[src/rtl/opendap_pkg.sv]
// Shared OpenDAP definitions: AP-controller state encoding and the field widths
// used on the DP-to-AP path.
package opendap_pkg;

    localparam int W_APC_STATE = 2;
    localparam int W_APSEL     = 8;
    localparam int W_APADDR    = 6;
    localparam int W_APDATA    = 32;
    localparam int W_TOCNT     = 8;

    typedef enum logic [W_APC_STATE-1:0] {
        APC_IDLE = 2'd0,
        APC_REQ  = 2'd1,
        APC_DONE = 2'd2
    } apc_state_e;

endpackage

[src/rtl/opendap_onehot_mux.sv]
// One-hot N-way data selector; an all-zero select yields zero, so an idle or
// unmapped select can never leak data from an AP.
module opendap_onehot_mux #(
    parameter int N = 4,
    parameter int W = 32
) (
    input  logic [N-1:0]   i_sel,
    input  logic [N*W-1:0] i_data,
    output logic [W-1:0]   o_data
);

    always_comb begin
        o_data = '0;
        for (int i = 0; i < N; i++) begin
            if (i_sel[i]) begin
                o_data = o_data | i_data[i*W +: W];
            end
        end
    end

endmodule

[src/rtl/opendap_ap_bus_ctrl.sv]
// AP bus sequencer: latches one DP-issued AP access, runs the req/ack handshake
// with the selected AP and reports read data and error status back to the DP.
module opendap_ap_bus_ctrl
    import opendap_pkg::*;
#(
    parameter int N_AP    = 4,
    parameter int TIMEOUT = 255
) (
    input  logic                   swclk,
    input  logic                   rst_n,
    input  logic [W_APSEL-1:0]     dp_ap_sel,
    input  logic [W_APADDR-1:0]    dp_ap_addr,
    input  logic [W_APDATA-1:0]    dp_ap_wdata,
    input  logic                   dp_ap_wen,
    input  logic                   dp_ap_ren,
    input  logic                   dp_ap_abort,
    output logic [W_APDATA-1:0]    dp_ap_rdata,
    output logic                   dp_ap_rdy,
    output logic                   dp_ap_err,
    output logic [N_AP-1:0]        ap_req,
    output logic                   ap_wen,
    output logic [W_APADDR-1:0]    ap_addr,
    output logic [W_APDATA-1:0]    ap_wdata,
    input  logic [N_AP-1:0]        ap_ack,
    input  logic [W_APDATA*N_AP-1:0] ap_rdata,
    input  logic [N_AP-1:0]        ap_err
);

    localparam logic [W_TOCNT-1:0] TO_VAL = W_TOCNT'(TIMEOUT);
    localparam bit                 TO_EN  = (TIMEOUT != 0);

    apc_state_e            r_state, w_state_nxt;
    logic [N_AP-1:0]       r_sel_oh, w_sel_oh_nxt, w_strobe_oh;
    logic [N_AP-1:0]       r_ap_req, w_ap_req_nxt;
    logic                  r_wen, w_wen_nxt;
    logic [W_APADDR-1:0]   r_addr, w_addr_nxt;
    logic [W_APDATA-1:0]   r_wdata, w_wdata_nxt;
    logic [W_APDATA-1:0]   r_rdata, w_rdata_nxt;
    logic                  r_err, w_err_nxt;
    logic                  r_rdy, w_rdy_nxt;
    logic [W_TOCNT-1:0]    r_cnt, w_cnt_nxt, w_cnt_inc;
    logic [W_APDATA-1:0]   w_mux_data;
    logic                  w_strobe, w_mapped, w_ack, w_ap_err;

    // Decode APSEL straight to one-hot; values past N_AP decode to all-zero.
    always_comb begin
        w_strobe_oh = '0;
        for (int i = 0; i < N_AP; i++) begin
            w_strobe_oh[i] = (dp_ap_sel == W_APSEL'(i));
        end
    end

    assign w_strobe  = dp_ap_wen | dp_ap_ren;
    assign w_mapped  = |w_strobe_oh;
    assign w_ack     = |(ap_ack & r_sel_oh);
    assign w_ap_err  = |(ap_err & r_sel_oh);
    assign w_cnt_inc = r_cnt + W_TOCNT'(1);

    opendap_onehot_mux #(
        .N (N_AP),
        .W (W_APDATA)
    ) u_rdata_mux (
        .i_sel  (r_sel_oh),
        .i_data (ap_rdata),
        .o_data (w_mux_data)
    );

    always_comb begin
        w_state_nxt  = r_state;
        w_sel_oh_nxt = r_sel_oh;
        w_ap_req_nxt = r_ap_req;
        w_wen_nxt    = r_wen;
        w_addr_nxt   = r_addr;
        w_wdata_nxt  = r_wdata;
        w_rdata_nxt  = r_rdata;
        w_err_nxt    = 1'b0;
        w_cnt_nxt    = r_cnt;

        case (r_state)
            APC_IDLE: begin
                if (w_strobe) begin
                    w_sel_oh_nxt = w_strobe_oh;
                    w_wen_nxt    = dp_ap_wen;
                    w_addr_nxt   = dp_ap_addr;
                    w_wdata_nxt  = dp_ap_wdata;
                    w_cnt_nxt    = '0;
                    if (w_mapped) begin
                        w_ap_req_nxt = w_strobe_oh;
                        w_state_nxt  = APC_REQ;
                    end else begin
                        w_err_nxt   = 1'b1;
                        w_state_nxt = APC_DONE;
                        if (!dp_ap_wen) begin
                            w_rdata_nxt = '0;
                        end
                    end
                end
            end
            APC_REQ: begin
                // Ack wins over a coincident abort, which wins over timeout.
                if (w_ack) begin
                    w_ap_req_nxt = '0;
                    w_err_nxt    = w_ap_err;
                    w_state_nxt  = APC_DONE;
                    if (!r_wen) begin
                        w_rdata_nxt = w_mux_data;
                    end
                end else if (dp_ap_abort) begin
                    w_ap_req_nxt = '0;
                    w_state_nxt  = APC_IDLE;
                end else begin
                    w_cnt_nxt = w_cnt_inc;
                    if (TO_EN && (w_cnt_inc == TO_VAL)) begin
                        w_ap_req_nxt = '0;
                        w_err_nxt    = 1'b1;
                        w_state_nxt  = APC_DONE;
                        if (!r_wen) begin
                            w_rdata_nxt = '0;
                        end
                    end
                end
            end
            APC_DONE: begin
                w_state_nxt = APC_IDLE;
            end
            default: begin
                w_ap_req_nxt = '0;
                w_state_nxt  = APC_IDLE;
            end
        endcase
    end

    assign w_rdy_nxt = (w_state_nxt == APC_IDLE);

    always_ff @(posedge swclk or negedge rst_n) begin
        if (!rst_n) begin
            r_state  <= APC_IDLE;
            r_sel_oh <= '0;
            r_ap_req <= '0;
            r_wen    <= 1'b0;
            r_addr   <= '0;
            r_wdata  <= '0;
            r_rdata  <= '0;
            r_err    <= 1'b0;
            r_rdy    <= 1'b1;
            r_cnt    <= '0;
        end else begin
            r_state  <= w_state_nxt;
            r_sel_oh <= w_sel_oh_nxt;
            r_ap_req <= w_ap_req_nxt;
            r_wen    <= w_wen_nxt;
            r_addr   <= w_addr_nxt;
            r_wdata  <= w_wdata_nxt;
            r_rdata  <= w_rdata_nxt;
            r_err    <= w_err_nxt;
            r_rdy    <= w_rdy_nxt;
            r_cnt    <= w_cnt_nxt;
        end
    end

    assign dp_ap_rdata = r_rdata;
    assign dp_ap_rdy   = r_rdy;
    assign dp_ap_err   = r_err;
    assign ap_req      = r_ap_req;
    assign ap_wen      = r_wen;
    assign ap_addr     = r_addr;
    assign ap_wdata    = r_wdata;

endmodule

[config.mk]
export PLATFORM = asap7
export DESIGN_NAME = opendap_ap_bus_ctrl
export DESIGN_NICKNAME = d
export VERILOG_FILES = /design/src/rtl/opendap_pkg.sv /design/src/rtl/opendap_onehot_mux.sv /design/src/rtl/opendap_ap_bus_ctrl.sv
export SDC_FILE = /design/constraint.sdc
export NUM_CORES = 1
export LEC_CHECK = 0
export ABC_AREA = 1
export BUFFER_PORTS_ARGS = -buffer_cell BUFx2_ASAP7_75t_R
export CAP_MARGIN = 20
export CORE_MARGIN = 1
export CORE_UTILIZATION = 51
export CORNER = BC
export CTS_CLUSTER_DIAMETER = 50
export CTS_CLUSTER_SIZE = 24
export DETAILED_ROUTE_END_ITERATION = 10
export GPL_TIMING_DRIVEN = 0
export MAX_ROUTING_LAYER = M5
export PLACE_DENSITY = 0.87
export SLEW_MARGIN = 20
export SYNTH_ARGS = -nofsm -noshare
export SYNTH_HDL_FRONTEND = slang
export SYNTH_SLANG_ARGS = --single-unit
[constraint.sdc]
# times in ps, capacitances in fF
create_clock -name swclk -period 240 [get_ports swclk]
set_input_delay 24 -clock swclk [delete_from_list [all_inputs] [get_ports swclk]]
set_output_delay 24 -clock swclk [all_outputs]
set_load 1 [all_outputs]
# Word level (Yosys, flattened, before mapping)
# Index checks and enable logic that the tools add are counted.
[word_totals]
ff_bits = 91
latchBits = 0
ramBits = 0
elab_cells = 80
input_bits = 187
mem_count = 0
romBits = 0
[op_classes]
add_sub_neg = 1
shift = 0
muxes = 35
bitwise_logic = 7
n_lt_le_gt_ge = 0
reduce_logical = 11
n_mul = 0
eq_ne = 16
div_mod_pow = 0
[ops]
columns = ["op", "count"]
rows = [
  ["32-bit 2-to-1 mux", 12],
  ["32-bit bitwise OR", 3],
  ["32-bit one-hot mux with 2 select lines", 1],
  ["8-bit 2-to-1 mux", 3],
  ["4-bit 2-to-1 mux", 5],
  ["8-bit by 2-bit == test with 1-bit output (second input constant)", 2],
  ["8-bit one-hot mux with 2 select lines", 1],
  ["2-bit inequality test (second input constant)", 7],
  ["4-bit one-hot mux with 3 select lines", 1],
  ["4-bit OR reduction", 3],
  ["2-bit 2-to-1 mux", 5],
  ["8-bit by 1-bit adder with 8-bit output (second input constant)", 1],
  ["4-bit AND", 2],
  ["8-bit by 1-bit == test with 1-bit output (second input constant)", 1],
  ["8-bit == test (second input constant)", 1],
  ["8-bit logical NOT", 1],
  ["4-bit AND reduction", 2],
  ["7-bit AND reduction", 1],
  ["3-bit inequality test (second input constant)", 2],
  ["1-bit 2-to-1 mux", 5],
  ["2-bit logical NOT", 2],
  ["4-bit inequality test (second input constant)", 1],
  ["2-bit one-hot mux with 2 select lines", 1],
  ["2-bit by 1-bit == test with 1-bit output (second input constant)", 1],
  ["6 further kinds", 6],
]

# Logic depth before layout (Yosys ltp)
# Gate-level depths: netlist of run 1.
[logic_depth]
word_depth = 10
mapped_depth = 10
depth_no_buf = 9

# By module
# A second synthesis of run 1 with hierarchy kept.
[unflattened]
cells_unflattened = 636
area_unflattened_um2 = 89.507
[modules_own_cells]
columns = ["module", "seq_area_each_um2", "instances", "area_per_inst_um2", "cells_per_inst"]
rows = [
  ["opendap_ap_bus_ctrl", 34.496, 1, 72.944, 524],
  ["opendap_onehot_mux", 0.000, 1, 16.563, 112],
]

# Least setup slack after synthesis of run 1
# Ideal clock, no wire load.
[synth_path]
path_kind = "reg2reg"
start = "reg r_cnt[4]"
end = "reg r_rdata[10], in the netlist dp_ap_rdata[10]"
path_slack_ps = 29.8
stages_incl_launch_ff = 10
arrival_time_ps = 195.3
setup_time_ps = 14.9
cell_sequence = "DFFASRHQNx1 NOR2x1 NAND2x1 NOR2x1 NAND2x1 NAND3x1 OAI21x1 BUFx4f AOI21x1 NOR2x2"
[synth_between]
elab_chain_len = 4
[synth_lines]
columns = ["item", "line_no", "text"]
rows = [
  ["start, declared", "opendap_ap_bus_ctrl.sv:41", "logic [W_TOCNT-1:0] r_cnt, w_cnt_nxt, w_cnt_inc;"],
  ["start signal, assigned", "opendap_ap_bus_ctrl.sv:157", "r_cnt <= w_cnt_nxt;"],
  ["8-bit by 1-bit adder with 8-bit output", "opendap_ap_bus_ctrl.sv:57", "assign w_cnt_inc = r_cnt + W_TOCNT'(1);"],
  ["8-bit == test", "opendap_ap_bus_ctrl.sv:113", "if (TO_EN && (w_cnt_inc == TO_VAL)) begin"],
  ["3-bit inequality test (no source line)", "n/a", ""],
  ["7-bit AND reduction (no source line)", "n/a", ""],
  ["end signal, assigned", "opendap_ap_bus_ctrl.sv:154", "r_rdata <= w_rdata_nxt;"],
  ["end, declared", "opendap_ap_bus_ctrl.sv:38", "logic [W_APDATA-1:0] r_rdata, w_rdata_nxt;"],
]
# No other way between the ends.
# A chain may end at the register's enable or synchronous reset.

# Worst setup path after layout of run 1
[layout_path]
start = "reg r_cnt[2]"
end = "reg r_rdata[19], in the netlist dp_ap_rdata[19]"
# The elaborated chain is that of the path after synthesis.

==> impl_metrics.py, run 1 <==
metrics = {
    "cts": {
        "cts_tree": "done",
        "htreeDepth": 3,
        "cts_buffers": 9,
        "clk_latency_ps": 51,
        "clkSinkCount": 91,
        "ctsLongestPathBuffers": 2,
        "root_buffer": "BUFx4",
        "path_clk_slew_ps": 24,
    },
    "yosys": {
        "syn_area_per_cell_um2": 0.136,
        "seq_area_frac_synth_pct": 40.3,
        "yosys.area.top_type_share_pct": 40.3,
        "synth_flop_cell": "DFFASRHQNx1",
        "synth_top_cell_by_area": "DFFASRHQNx1",
        "ys_async_sr_fraction_pct": 100,
        "synth_area_um2": 85.6,
        "synthTopCellsByCount": "INVx1, DFFASRHQNx1, AO21x1",
        "yosysWarnings": 1,
        "synth_cells": 631,
        "synth_most_common_cell": "INVx1",
        "synth_area_leaders": "DFFASRHQNx1, AOI21x1, AO21x1",
        "synth_cell_types": 30,
        "synth-seq-cells": 91,
    },
    "grt": {
        "grt_start_max_net_pins": 49,
        "grt_pass1_vias": 7452,
        "grt_pass1_wl_um": 3890,
        "grt_usage_pct": 17.9,
        "grt-ovfl-total": 0,
    },
    "sta": {
        "final_hold_viol_count": 0,
        "drv_slew": 0,
        "rsz0062_at_grt": "false",
        "finalWorstSetupSlack_ps": 6.82,
        "tightest_slew_ps": 127,
        "fin_setup_tns_ps": 0,
        "skew_ps": 4.57,
        "fin_crit_ps": 233,
        "timing.fmax_ghz": 4.29,
        "min_period_over_period_pct": 97.2,
        "slew_headroom_pct": 60.3,
        "finalSetupViolCount": 0,
    },
    "setup_path": {
        "crit_path_top_delay_cell": "DFFASRHQNx1",
        "worst-path-max-fanout": 10,
        "reg2regPathDepth": 9,
        "rrSetupSlack_ps": 7,
        "end_kind": "register",
        "slowest_delay_ps": 57,
        "required_ps": 276,
        "path_common_cell": "NOR2x2",
        "regToRegStartpoint": "r_cnt[2]",
        "crit_arrival_ps": 269,
        "start_kind": "register",
        "worstReg2RegEnd": "dp_ap_rdata[19]",
        "crit_chain": "NOR2x2, NAND2x2, NOR2x1, NAND2x1, NAND3x1, OAI21x1, BUFx4f, AOI21x1, NOR2x2",
        "critPathKind": "reg -> reg",
    },
    "final_layout": {
        "drive_gt1_share_pct": 46.9,
        "diodes": 0,
        "syn2layout_area_growth_pct": 40.2,
        "layout.nets": 1267,
        "final_cells": 1179,
    },
    "pwr": {
        "vdd_drop_max_v": 0.00524,
        "cellLeakagePower_nw": 60.7,
        "p_per_area_nw_per_um2": 15500,
    },
    "floorplanning": {
        "die_h_um": 15.0,
        "initial_core_util_pct": 52.2,
        "num_rows": 47,
        "dieArea_um2": 224,
        "die_x_um": 15.0,
        "ioPinCount": 264,
        "core_area_um2": 164,
    },
    "placed_design": {
        "dpl_worst_slack_ps": 5.00,
        "place_congestion": 0.658,
        "dpl.cell_count": 1079,
        "portBuffers": 263,
        "dp_hpwl_um": 1890,
    },
    "routing": {
        "drt-vias-per-instance": 6.63,
        "wire_per_inst_um": 2.15,
        "num_vias": 7814,
        "dr.pass1.iters": 4,
        "drc": 0,
        "postRouteAntennaNets": 0,
        "routed_wl_um": 2530,
        "drtIter0Drc": 130,
    },
    "hold_path": {
        "worst_hold_path.endpoint": "ap_wen",
        "holdCritPathClass": "in -> reg",
        "holdPathStages": 4,
        "hold_start": "dp_ap_ren",
    },
    "flow_run": {
        "drv_cap": 0,
    },
    "run_status": {
        "outcome": "finished, final reports clean",
    },
}
routing by layer:
metal	track usage [%]	vias to the layer above	wire, um
M5	8.22	0	263
M1	-	2891	-
M7	-	-	0
M4	3.48	217	290
M6	-	0	0
M3	27.2	687	1200
M2	28.7	4019	779
cell type report:
type,count,area [um^2]
clock inverter,6,0.977
tap,94,2.74
fill,829,43.8
multi-input combinational,391,42.8
sequential,91,34.5
tie,91,3.98
inverter,108,4.75
clock buffer,10,0.991
buffer,40,3.50
timing repair buffer,348,25.7
sequential cells by signal, indices dropped and copies added, names as in the netlist, 2 cells and up:
name and flops:
ap_addr 6, ap_req 4, ap_wdata 32, dp_ap_rdata 32
r_cnt 8, r_sel_oh 4, r_state 2
power by group:
part	switching (mW)	total [mW]	leakage (nW)	internal (mW)
combinational	0.423	0.800	49.0	0.377
sequential	0.0728	0.736	10.5	0.663
clock	0.212	0.326	1.16	0.114
cell usage in the layout (no fill, tap or decap), types with 2 or more instances in the layout:
cell type,synthesis,routed
BUFx4,0,9
NOR2x2,35,36
BUFx2,26,370
AOI21x1,68,68
AOI22x1,4,4
NOR2x1,58,57
TIEHIx1,1,91
NAND2x1,17,17
BUFx3,4,8
INVx2,2,2
NAND2x2,5,5
INVx3,0,2
AO22x1,43,43
BUFx4f,7,7
DFFASRHQNx1,91,91
OAI21x1,13,13
BUFx6f,3,3
AO32x1,4,4
AND2x2,26,26
INVx1,106,106
AND3x1,3,3
CKINVDCx5p33,0,2
OA211x2,32,32
NAND3x1,3,3
AO21x1,72,72
critical path, delay by kind of cell (launching register included):
kind,cells,cell delay (ps)
flops,1,57
compound gates,2,40
buf+inv,1,27
simple gates,6,90
how the worst max path moves through the flow:
stage                            from  depth (start not counted)              end
after floorplan              r_cnt[4]                          9  dp_ap_rdata[10]
after global placement    r_sel_oh[0]                          8         r_cnt[0]
after detailed placement  r_sel_oh[0]                          8         r_cnt[0]
after CTS                 r_sel_oh[0]                          8         r_cnt[0]
after global routing         r_cnt[2]                          9  dp_ap_rdata[19]
final                        r_cnt[2]                          9  dp_ap_rdata[19]
stage by stage:
step / util, % / hold slack, ps / cell area [um^2] / total power [mW]
floorplan: - / -1.79 / 89.5 / 1.23
global placement: 68.0 / 38.0 / 111 / 1.50
detailed placement: 68.2 / 38.3 / 112 / 1.51
CTS: 73.0 / 2.02 / 120 / 1.86
global route: 73.2 / 2.55 / 120 / 1.92
finish: 73.2 / 3.93 / 120 / 1.86
what timing repair did:
item	4_1_cts	5_1_grt
hold endpoints to repair	84	0
gates resized for setup	0	1
endpoints found under the setup margin	0	16
setup buffers	0	3
hold buffers	81	0
logic make-up after synthesis:
family	count (synthesis)	synth area share, %
AO/OA/AOI/OAI	238	30.9
AND/OR/NAND/NOR	152	18.9
buffers and inverters	148	9.65
flip-flops	91	40.3
XOR/XNOR	1	0.187
other	1	0.0511
(Power assumes the default switching activity.)
==> run 2, diff against run 1 <==
REMOVE_ABC_BUFFERS = 1   (was not set)
==> run 2 against run 1 <==
Cell count decreased by 0.34%. Utilization increased by 0.69 points. Clock skew decreased by 1.2 ps. Sequential share of layout area decreased by 0.27 points. Flip-flop and latch count unchanged. Wire length increased by 1.6%.
==> impl_metrics.py, run 2 (synthesis gave the netlist of run 1 again) <==
metrics = {
    "run_status": {
        "outcome": "finished, final reports clean",
    },
    "final_layout": {
        "final_common_cell": "BUFx2",
        "drive_gt1_share_pct": 46.8,
        "layout.nets": 1263,
        "final_cell_mix": "BUFx2, INVx1, DFFASRHQNx1, TIEHIx1, AO21x1",
        "multiInputGateArea_um2": 43.5,
        "stdcell_area_um2": 121,
        "fillers": 746,
        "ff_latch_area_um2": 34.5,
        "final_cells": 1175,
        "utilization_pct": 73.9,
        "syn2layout_area_growth_pct": 41.5,
        "diodes": 0,
    },
    "setup_path": {
        "path_buf_inv": 3,
        "worst-path-max-fanout": 35,
        "regToRegStartpoint": "r_sel_oh[2]",
        "slowest_delay_ps": 50,
        "crit_path_top_delay_cell": "DFFASRHQNx1",
        "start_kind": "register",
        "crit_start": "r_sel_oh[2]",
        "critPathKind": "reg -> reg",
        "crit_family": "buffers and inverters",
        "crit_arrival_ps": 272,
        "required_ps": 276,
        "end_kind": "register",
        "crit_chain": "INVx4, AOI22x1, NAND2x2, OAI21x1, BUFx12, BUFx10, AOI21x1, NOR2x2",
    },
    "pwr": {
        "p_total_mw": 1.93,
        "p_per_area_nw_per_um2": 15900,
        "vdd_drop_max_v": 0.00485,
        "cellLeakagePower_nw": 63.3,
    },
    "sta": {
        "timing.fmax_ghz": 4.23,
        "final_hold_viol_count": 0,
        "slew_headroom_pct": 66.7,
        "finalSetupViolCount": 0,
        "skew_ps": 3.41,
        "drv_slew": 0,
        "fin_crit_ps": 236,
        "whs_ps": 4.67,
        "finalWorstSetupSlack_ps": 3.54,
        "min_period_over_period_pct": 98.5,
        "fin_setup_tns_ps": 0,
        "tightest_slew_ps": 107,
    },
    "cts": {
        "htreeDepth": 3,
        "clk_latency_ps": 49,
        "cts_buffers": 9,
        "path_clk_slew_ps": 21,
        "root_buffer": "BUFx4",
        "ctsLongestPathBuffers": 2,
        "clkSinkCount": 91,
        "cts_tree": "done",
    },
    "placed_design": {
        "dpl.cell_count": 1045,
        "place_congestion": 0.622,
        "dpl_worst_slack_ps": -135,
        "dp_hpwl_um": 1620,
        "place_area_um2": 110,
        "portBuffers": 263,
    },
    "routing": {
        "routed_wl_um": 2570,
        "postRouteAntennaNets": 0,
        "wire_per_inst_um": 2.19,
        "drc": 0,
        "drtIter0Drc": 259,
        "drt-vias-per-instance": 6.76,
        "num_vias": 7941,
        "dr.pass1.iters": 4,
    },
    "hold_path": {
        "holdCritPathClass": "in -> reg",
        "hold_start": "dp_ap_sel[1]",
    },
    "floorplanning": {
        "initial_core_util_pct": 52.2,
        "dieArea_um2": 224,
        "ioPinCount": 264,
        "num_rows": 47,
        "die_x_um": 15.0,
        "core_area_um2": 164,
        "die_h_um": 15.0,
    },
    "grt": {
        "grt_usage_pct": 17.6,
        "grt_pass1_wl_um": 3810,
        "grt_start_max_net_pins": 50,
        "grt_pass1_vias": 7290,
        "grt-ovfl-total": 0,
    },
    "flow_run": {
        "drv_cap": 0,
    },
}
==> run 2: cell count changes in the layout (fill, tap and decap cells not counted), sizes merged <==
cell,previous run,this run
BUF,398,387
NOR2,93,96
INV,112,115
NAND2,22,25
CKINVDC,2,0
==> run 2: area by class of cell <==
class / count / area share (%)
Timing Repair inverter: 3 / 0.145
Sequential cell: 91 / 28.5
Clock buffer: 12 / 1.24
Tie cell: 91 / 3.29
Clock inverter: 4 / 0.301
Inverter: 108 / 4.07
Timing Repair Buffer: 375 / 24.2
Multi-Input combinational cell: 397 / 36.0
Tap cell: 94 / 2.26
==> run 2: report_power, final <==
group	leakage (nW)	internal [mW]	switching [mW]
registers	10.5	0.663	0.0723
clock network	1.49	0.167	0.206
logic	51.3	0.391	0.428
total	63.3	1.22	0.706
==> run 2: routing by layer <==
metal  global-route usage (%)  vias to the layer above  wire (um)
M1                          -                     2889          -
M2                       30.9                     4156        828
M3                       26.2                      731       1200
M4                       3.37                      165        359
M5                       5.98                        0        184
M6                          -                        0          0
M7                          -                        -          0
==> run 2: worst paths after layout <==
| kind | end | slack (ps) | depth (start not counted) |
|---|---|---|---|
| hold / removal | r_sel_oh[3] | 5 | 4 |
| hold reg to reg | ap_req[3] | 40 | 1 |
| min in group asynchronous | ap_wdata[18] | 7 | 3 |
| max in group asynchronous | dp_ap_rdy | 151 | 4 |
| setup / recovery | dp_ap_rdata[18] | 4 | 8 |
| setup reg to reg | dp_ap_rdata[18] | 4 | 8 |
==> run 2: worst reg2reg max path, stage by stage, from the launching register on <==
cell	delay, ps
DFFASRHQNx1	50
INVx4	24
AOI22x1	28
NAND2x2	20
OAI21x1	22
BUFx12	24
BUFx10	28
AOI21x1	20
NOR2x2	8
==> run 2: timing repair <==
action                                  4_1_cts  5_1_grt
pin swaps                                     8        3
gates resized for setup                      16        0
hold endpoints to repair                     84        0
hold buffers                                 81        0
setup buffers                                20        4
endpoints found under the setup margin       48       40
cloned                                        6        3
==> run 3, diff against run 2 <==
PLACE_DENSITY = 0.86   (was 0.87)
SYNTH_HIERARCHICAL = 1   (was not set)
SYNTH_MINIMUM_KEEP_SIZE = 0   (was not set)
==> run 3 against run 2 <==
Die area up 4.0%. Wire length down 4.2%. Sequential share of layout area is 0.99 points lower. Flip-flop and latch count is the same. Maximum frequency shrank 0.13%. Critical path type unchanged. Largest power group is now registers.
==> impl_metrics.py, run 3 <==
metrics = {
    "run_status": {
        "outcome": "finished, final reports clean",
    },
    "sta": {
        "fin_crit_ps": 237,
        "drv_slew": 0,
        "finalWorstSetupSlack_ps": 3.24,
        "timing.fmax_ghz": 4.22,
        "slew_headroom_pct": 66.0,
        "skew_ps": 4.87,
        "min_period_over_period_pct": 98.7,
        "tightest_slew_ps": 109,
        "final_hold_viol_count": 0,
        "fin_setup_tns_ps": 0,
        "finalSetupViolCount": 0,
    },
    "final_layout": {
        "stdcell_area_um2": 125,
        "utilization_pct": 73.4,
        "syn2layout_area_growth_pct": 40.1,
        "layout.nets": 1279,
        "diodes": 0,
        "final_common_cell": "BUFx2",
        "fillers": 805,
        "drive_gt1_share_pct": 42.7,
        "final_cell_mix": "BUFx2, INVx1, DFFASRHQNx1, TIEHIx1, AOI22x1",
    },
    "grt": {
        "grt-ovfl-total": 0,
        "grt_pass1_wl_um": 3820,
        "grt_usage_pct": 17.0,
        "grt_start_max_net_pins": 47,
        "grt_pass1_vias": 7629,
    },
    "yosys": {
        "synth_cell_types": 27,
        "synth-seq-cells": 91,
        "seq_area_frac_synth_pct": 38.5,
        "synth_most_common_cell": "INVx1",
        "synth_area_leaders": "DFFASRHQNx1, AOI22x1, NAND3x1",
        "synth_area_um2": 89.5,
        "synth_flop_cell": "DFFASRHQNx1",
        "yosys.area.top_type_share_pct": 38.5,
        "syn_area_per_cell_um2": 0.141,
        "synth_top_cell_by_area": "DFFASRHQNx1",
        "synthTopCellsByCount": "INVx1, DFFASRHQNx1, AOI22x1",
        "ys_async_sr_fraction_pct": 100,
        "yosysWarnings": 33,
        "synth_cells": 636,
    },
    "routing": {
        "wire_per_inst_um": 2.07,
        "routed_wl_um": 2470,
        "drtIter0Drc": 156,
        "drc": 0,
        "dr.pass1.iters": 4,
        "drt-vias-per-instance": 6.48,
        "num_vias": 7734,
        "postRouteAntennaNets": 0,
    },
    "pwr": {
        "cellLeakagePower_nw": 70.3,
        "p_per_area_nw_per_um2": 10500,
        "vdd_drop_max_v": 0.00465,
    },
    "cts": {
        "cts_buffers": 9,
        "clk_latency_ps": 50,
        "clkSinkCount": 91,
        "ctsLongestPathBuffers": 2,
        "root_buffer": "BUFx4",
        "cts_tree": "done",
        "htreeDepth": 3,
        "path_clk_slew_ps": 23,
    },
    "setup_path": {
        "worstReg2RegEnd": "dp_ap_rdata[10]",
        "worst-path-max-fanout": 14,
        "end_kind": "register",
        "crit_start": "r_cnt[2]",
        "critPathCapture": "dp_ap_rdata[10]",
        "crit_arrival_ps": 272,
        "required_ps": 275,
        "reg2regPathDepth": 11,
        "start_kind": "register",
        "critPathKind": "reg -> reg",
        "regToRegStartpoint": "r_cnt[2]",
        "rrSetupSlack_ps": 3,
    },
    "floorplanning": {
        "ioPinCount": 264,
        "die_x_um": 15.2,
        "num_rows": 48,
        "die_h_um": 15.2,
        "core_area_um2": 171,
        "initial_core_util_pct": 52.4,
        "dieArea_um2": 232,
    },
    "hold_path": {
        "holdCritPathClass": "in -> reg",
    },
    "placed_design": {
        "portBuffers": 263,
        "dpl_worst_slack_ps": -218,
        "place_area_um2": 113,
        "dp_hpwl_um": 1590,
        "place_congestion": 0.608,
    },
    "flow_run": {
        "drv_cap": 0,
    },
}
run 3: cell types whose count changed after synthesis, sizes merged, moves of 30 or more:
cell / previous run / this run
AND3: 3 / 33
NAND2: 22 / 81
AO22: 43 / 2
AOI22: 4 / 68
NAND3: 4 / 36
OAI21: 13 / 48
OA211: 32 / 0
AOI21: 68 / 5
run 3: timing repair:
item | 4_1_cts | 5_1_grt
setup buffers | 30 | 5
gates resized for setup | 23 | 4
gates cloned | 7 | 1
endpoints found under the hold margin | 87 | 0
hold buffers | 84 | 0
setup endpoints to repair | 48 | 17
pin swaps | 11 | 10
run 3: critical path, cell delays in order (launching register included):
cell and delay, ps:
DFFASRHQNx1 51, NOR2x1 18, BUFx6f 17, NAND2x2 9, OAI21x1 13, NAND2x1 15
NOR2x1 16, AOI21x1 16, BUFx12 21, BUFx12 19, OAI21x1 10, NAND2x1 13
run 3: how the worst min path moves through the flow:
stage                     slack, ps               to  cells after the start      start
after floorplan                  -2        dp_ap_rdy                      0      rst_n
after global placement           38        ap_req[3]                      1  ap_req[3]
after detailed placement         19  dp_ap_rdata[11]                      1      rst_n
after CTS                         1      r_sel_oh[1]                      4  dp_ap_ren
after global routing              2      r_sel_oh[1]                      4  dp_ap_ren
final                             3      r_sel_oh[1]                      4  dp_ap_ren
run 3: kinds of logic (layout without fill, tap and decap cells):
group,count (synthesis),after routing,share of synthesized area (%)
AOI/OAI and AO/OA,171,171,23.1
xor gates and xnor gates,2,2,0.358
buffers and inverters,147,515,10.6
DFF,91,91,38.5
other,1,91,0.0489
and+or+nand+nor,224,227,27.3
run 3: metrics by stage:
step | hold WS [ps] | power (mW) | std cells
finish | 3.26 | 1.31 | 1193
global route | 1.83 | 1.36 | 1193
CTS | 1.22 | 1.31 | 1188
detailed placement | 19.0 | 0.946 | 1051
global placement | 38.2 | 0.934 | 1042
floorplan | -1.79 | 0.752 | 683
run 3: area by class of cell:
type	instances	area, um^2	share of cell area [%]
Tap cell	96	2.80	2.23
Multi-Input combinational cell	400	45.9	36.6
Clock inverter	6	0.787	0.628
Timing Repair Buffer	391	31.1	24.8
Timing Repair inverter	4	0.350	0.279
Tie cell	91	3.98	3.17
Clock buffer	10	0.991	0.791
Sequential cell	91	34.5	27.5
Inverter	104	5.00	3.99
run 3: per-layer routing:
| layer | wire length [um] | up-vias | track usage [%] | part of all wire, % |
|---|---|---|---|---|
| M3 | 1190 | 619 | 26.5 | 48 |
| M5 | 145 | 0 | 5.04 | 5.9 |
| M6 | 0 | 0 | - | 0 |
| M7 | 0 | - | - | 0 |
| M4 | 342 | 146 | 4.09 | 14 |
| M2 | 785 | 4058 | 28.1 | 32 |
| M1 | - | 2911 | - | - |
run 3: where the power goes:
group / switching (mW) / internal, mW / total, mW / leakage [nW]
combinational: 0.243 / 0.220 / 0.463 / 59.3
sequential: 0.0474 / 0.472 / 0.520 / 9.76
clock: 0.216 / 0.115 / 0.331 / 1.18
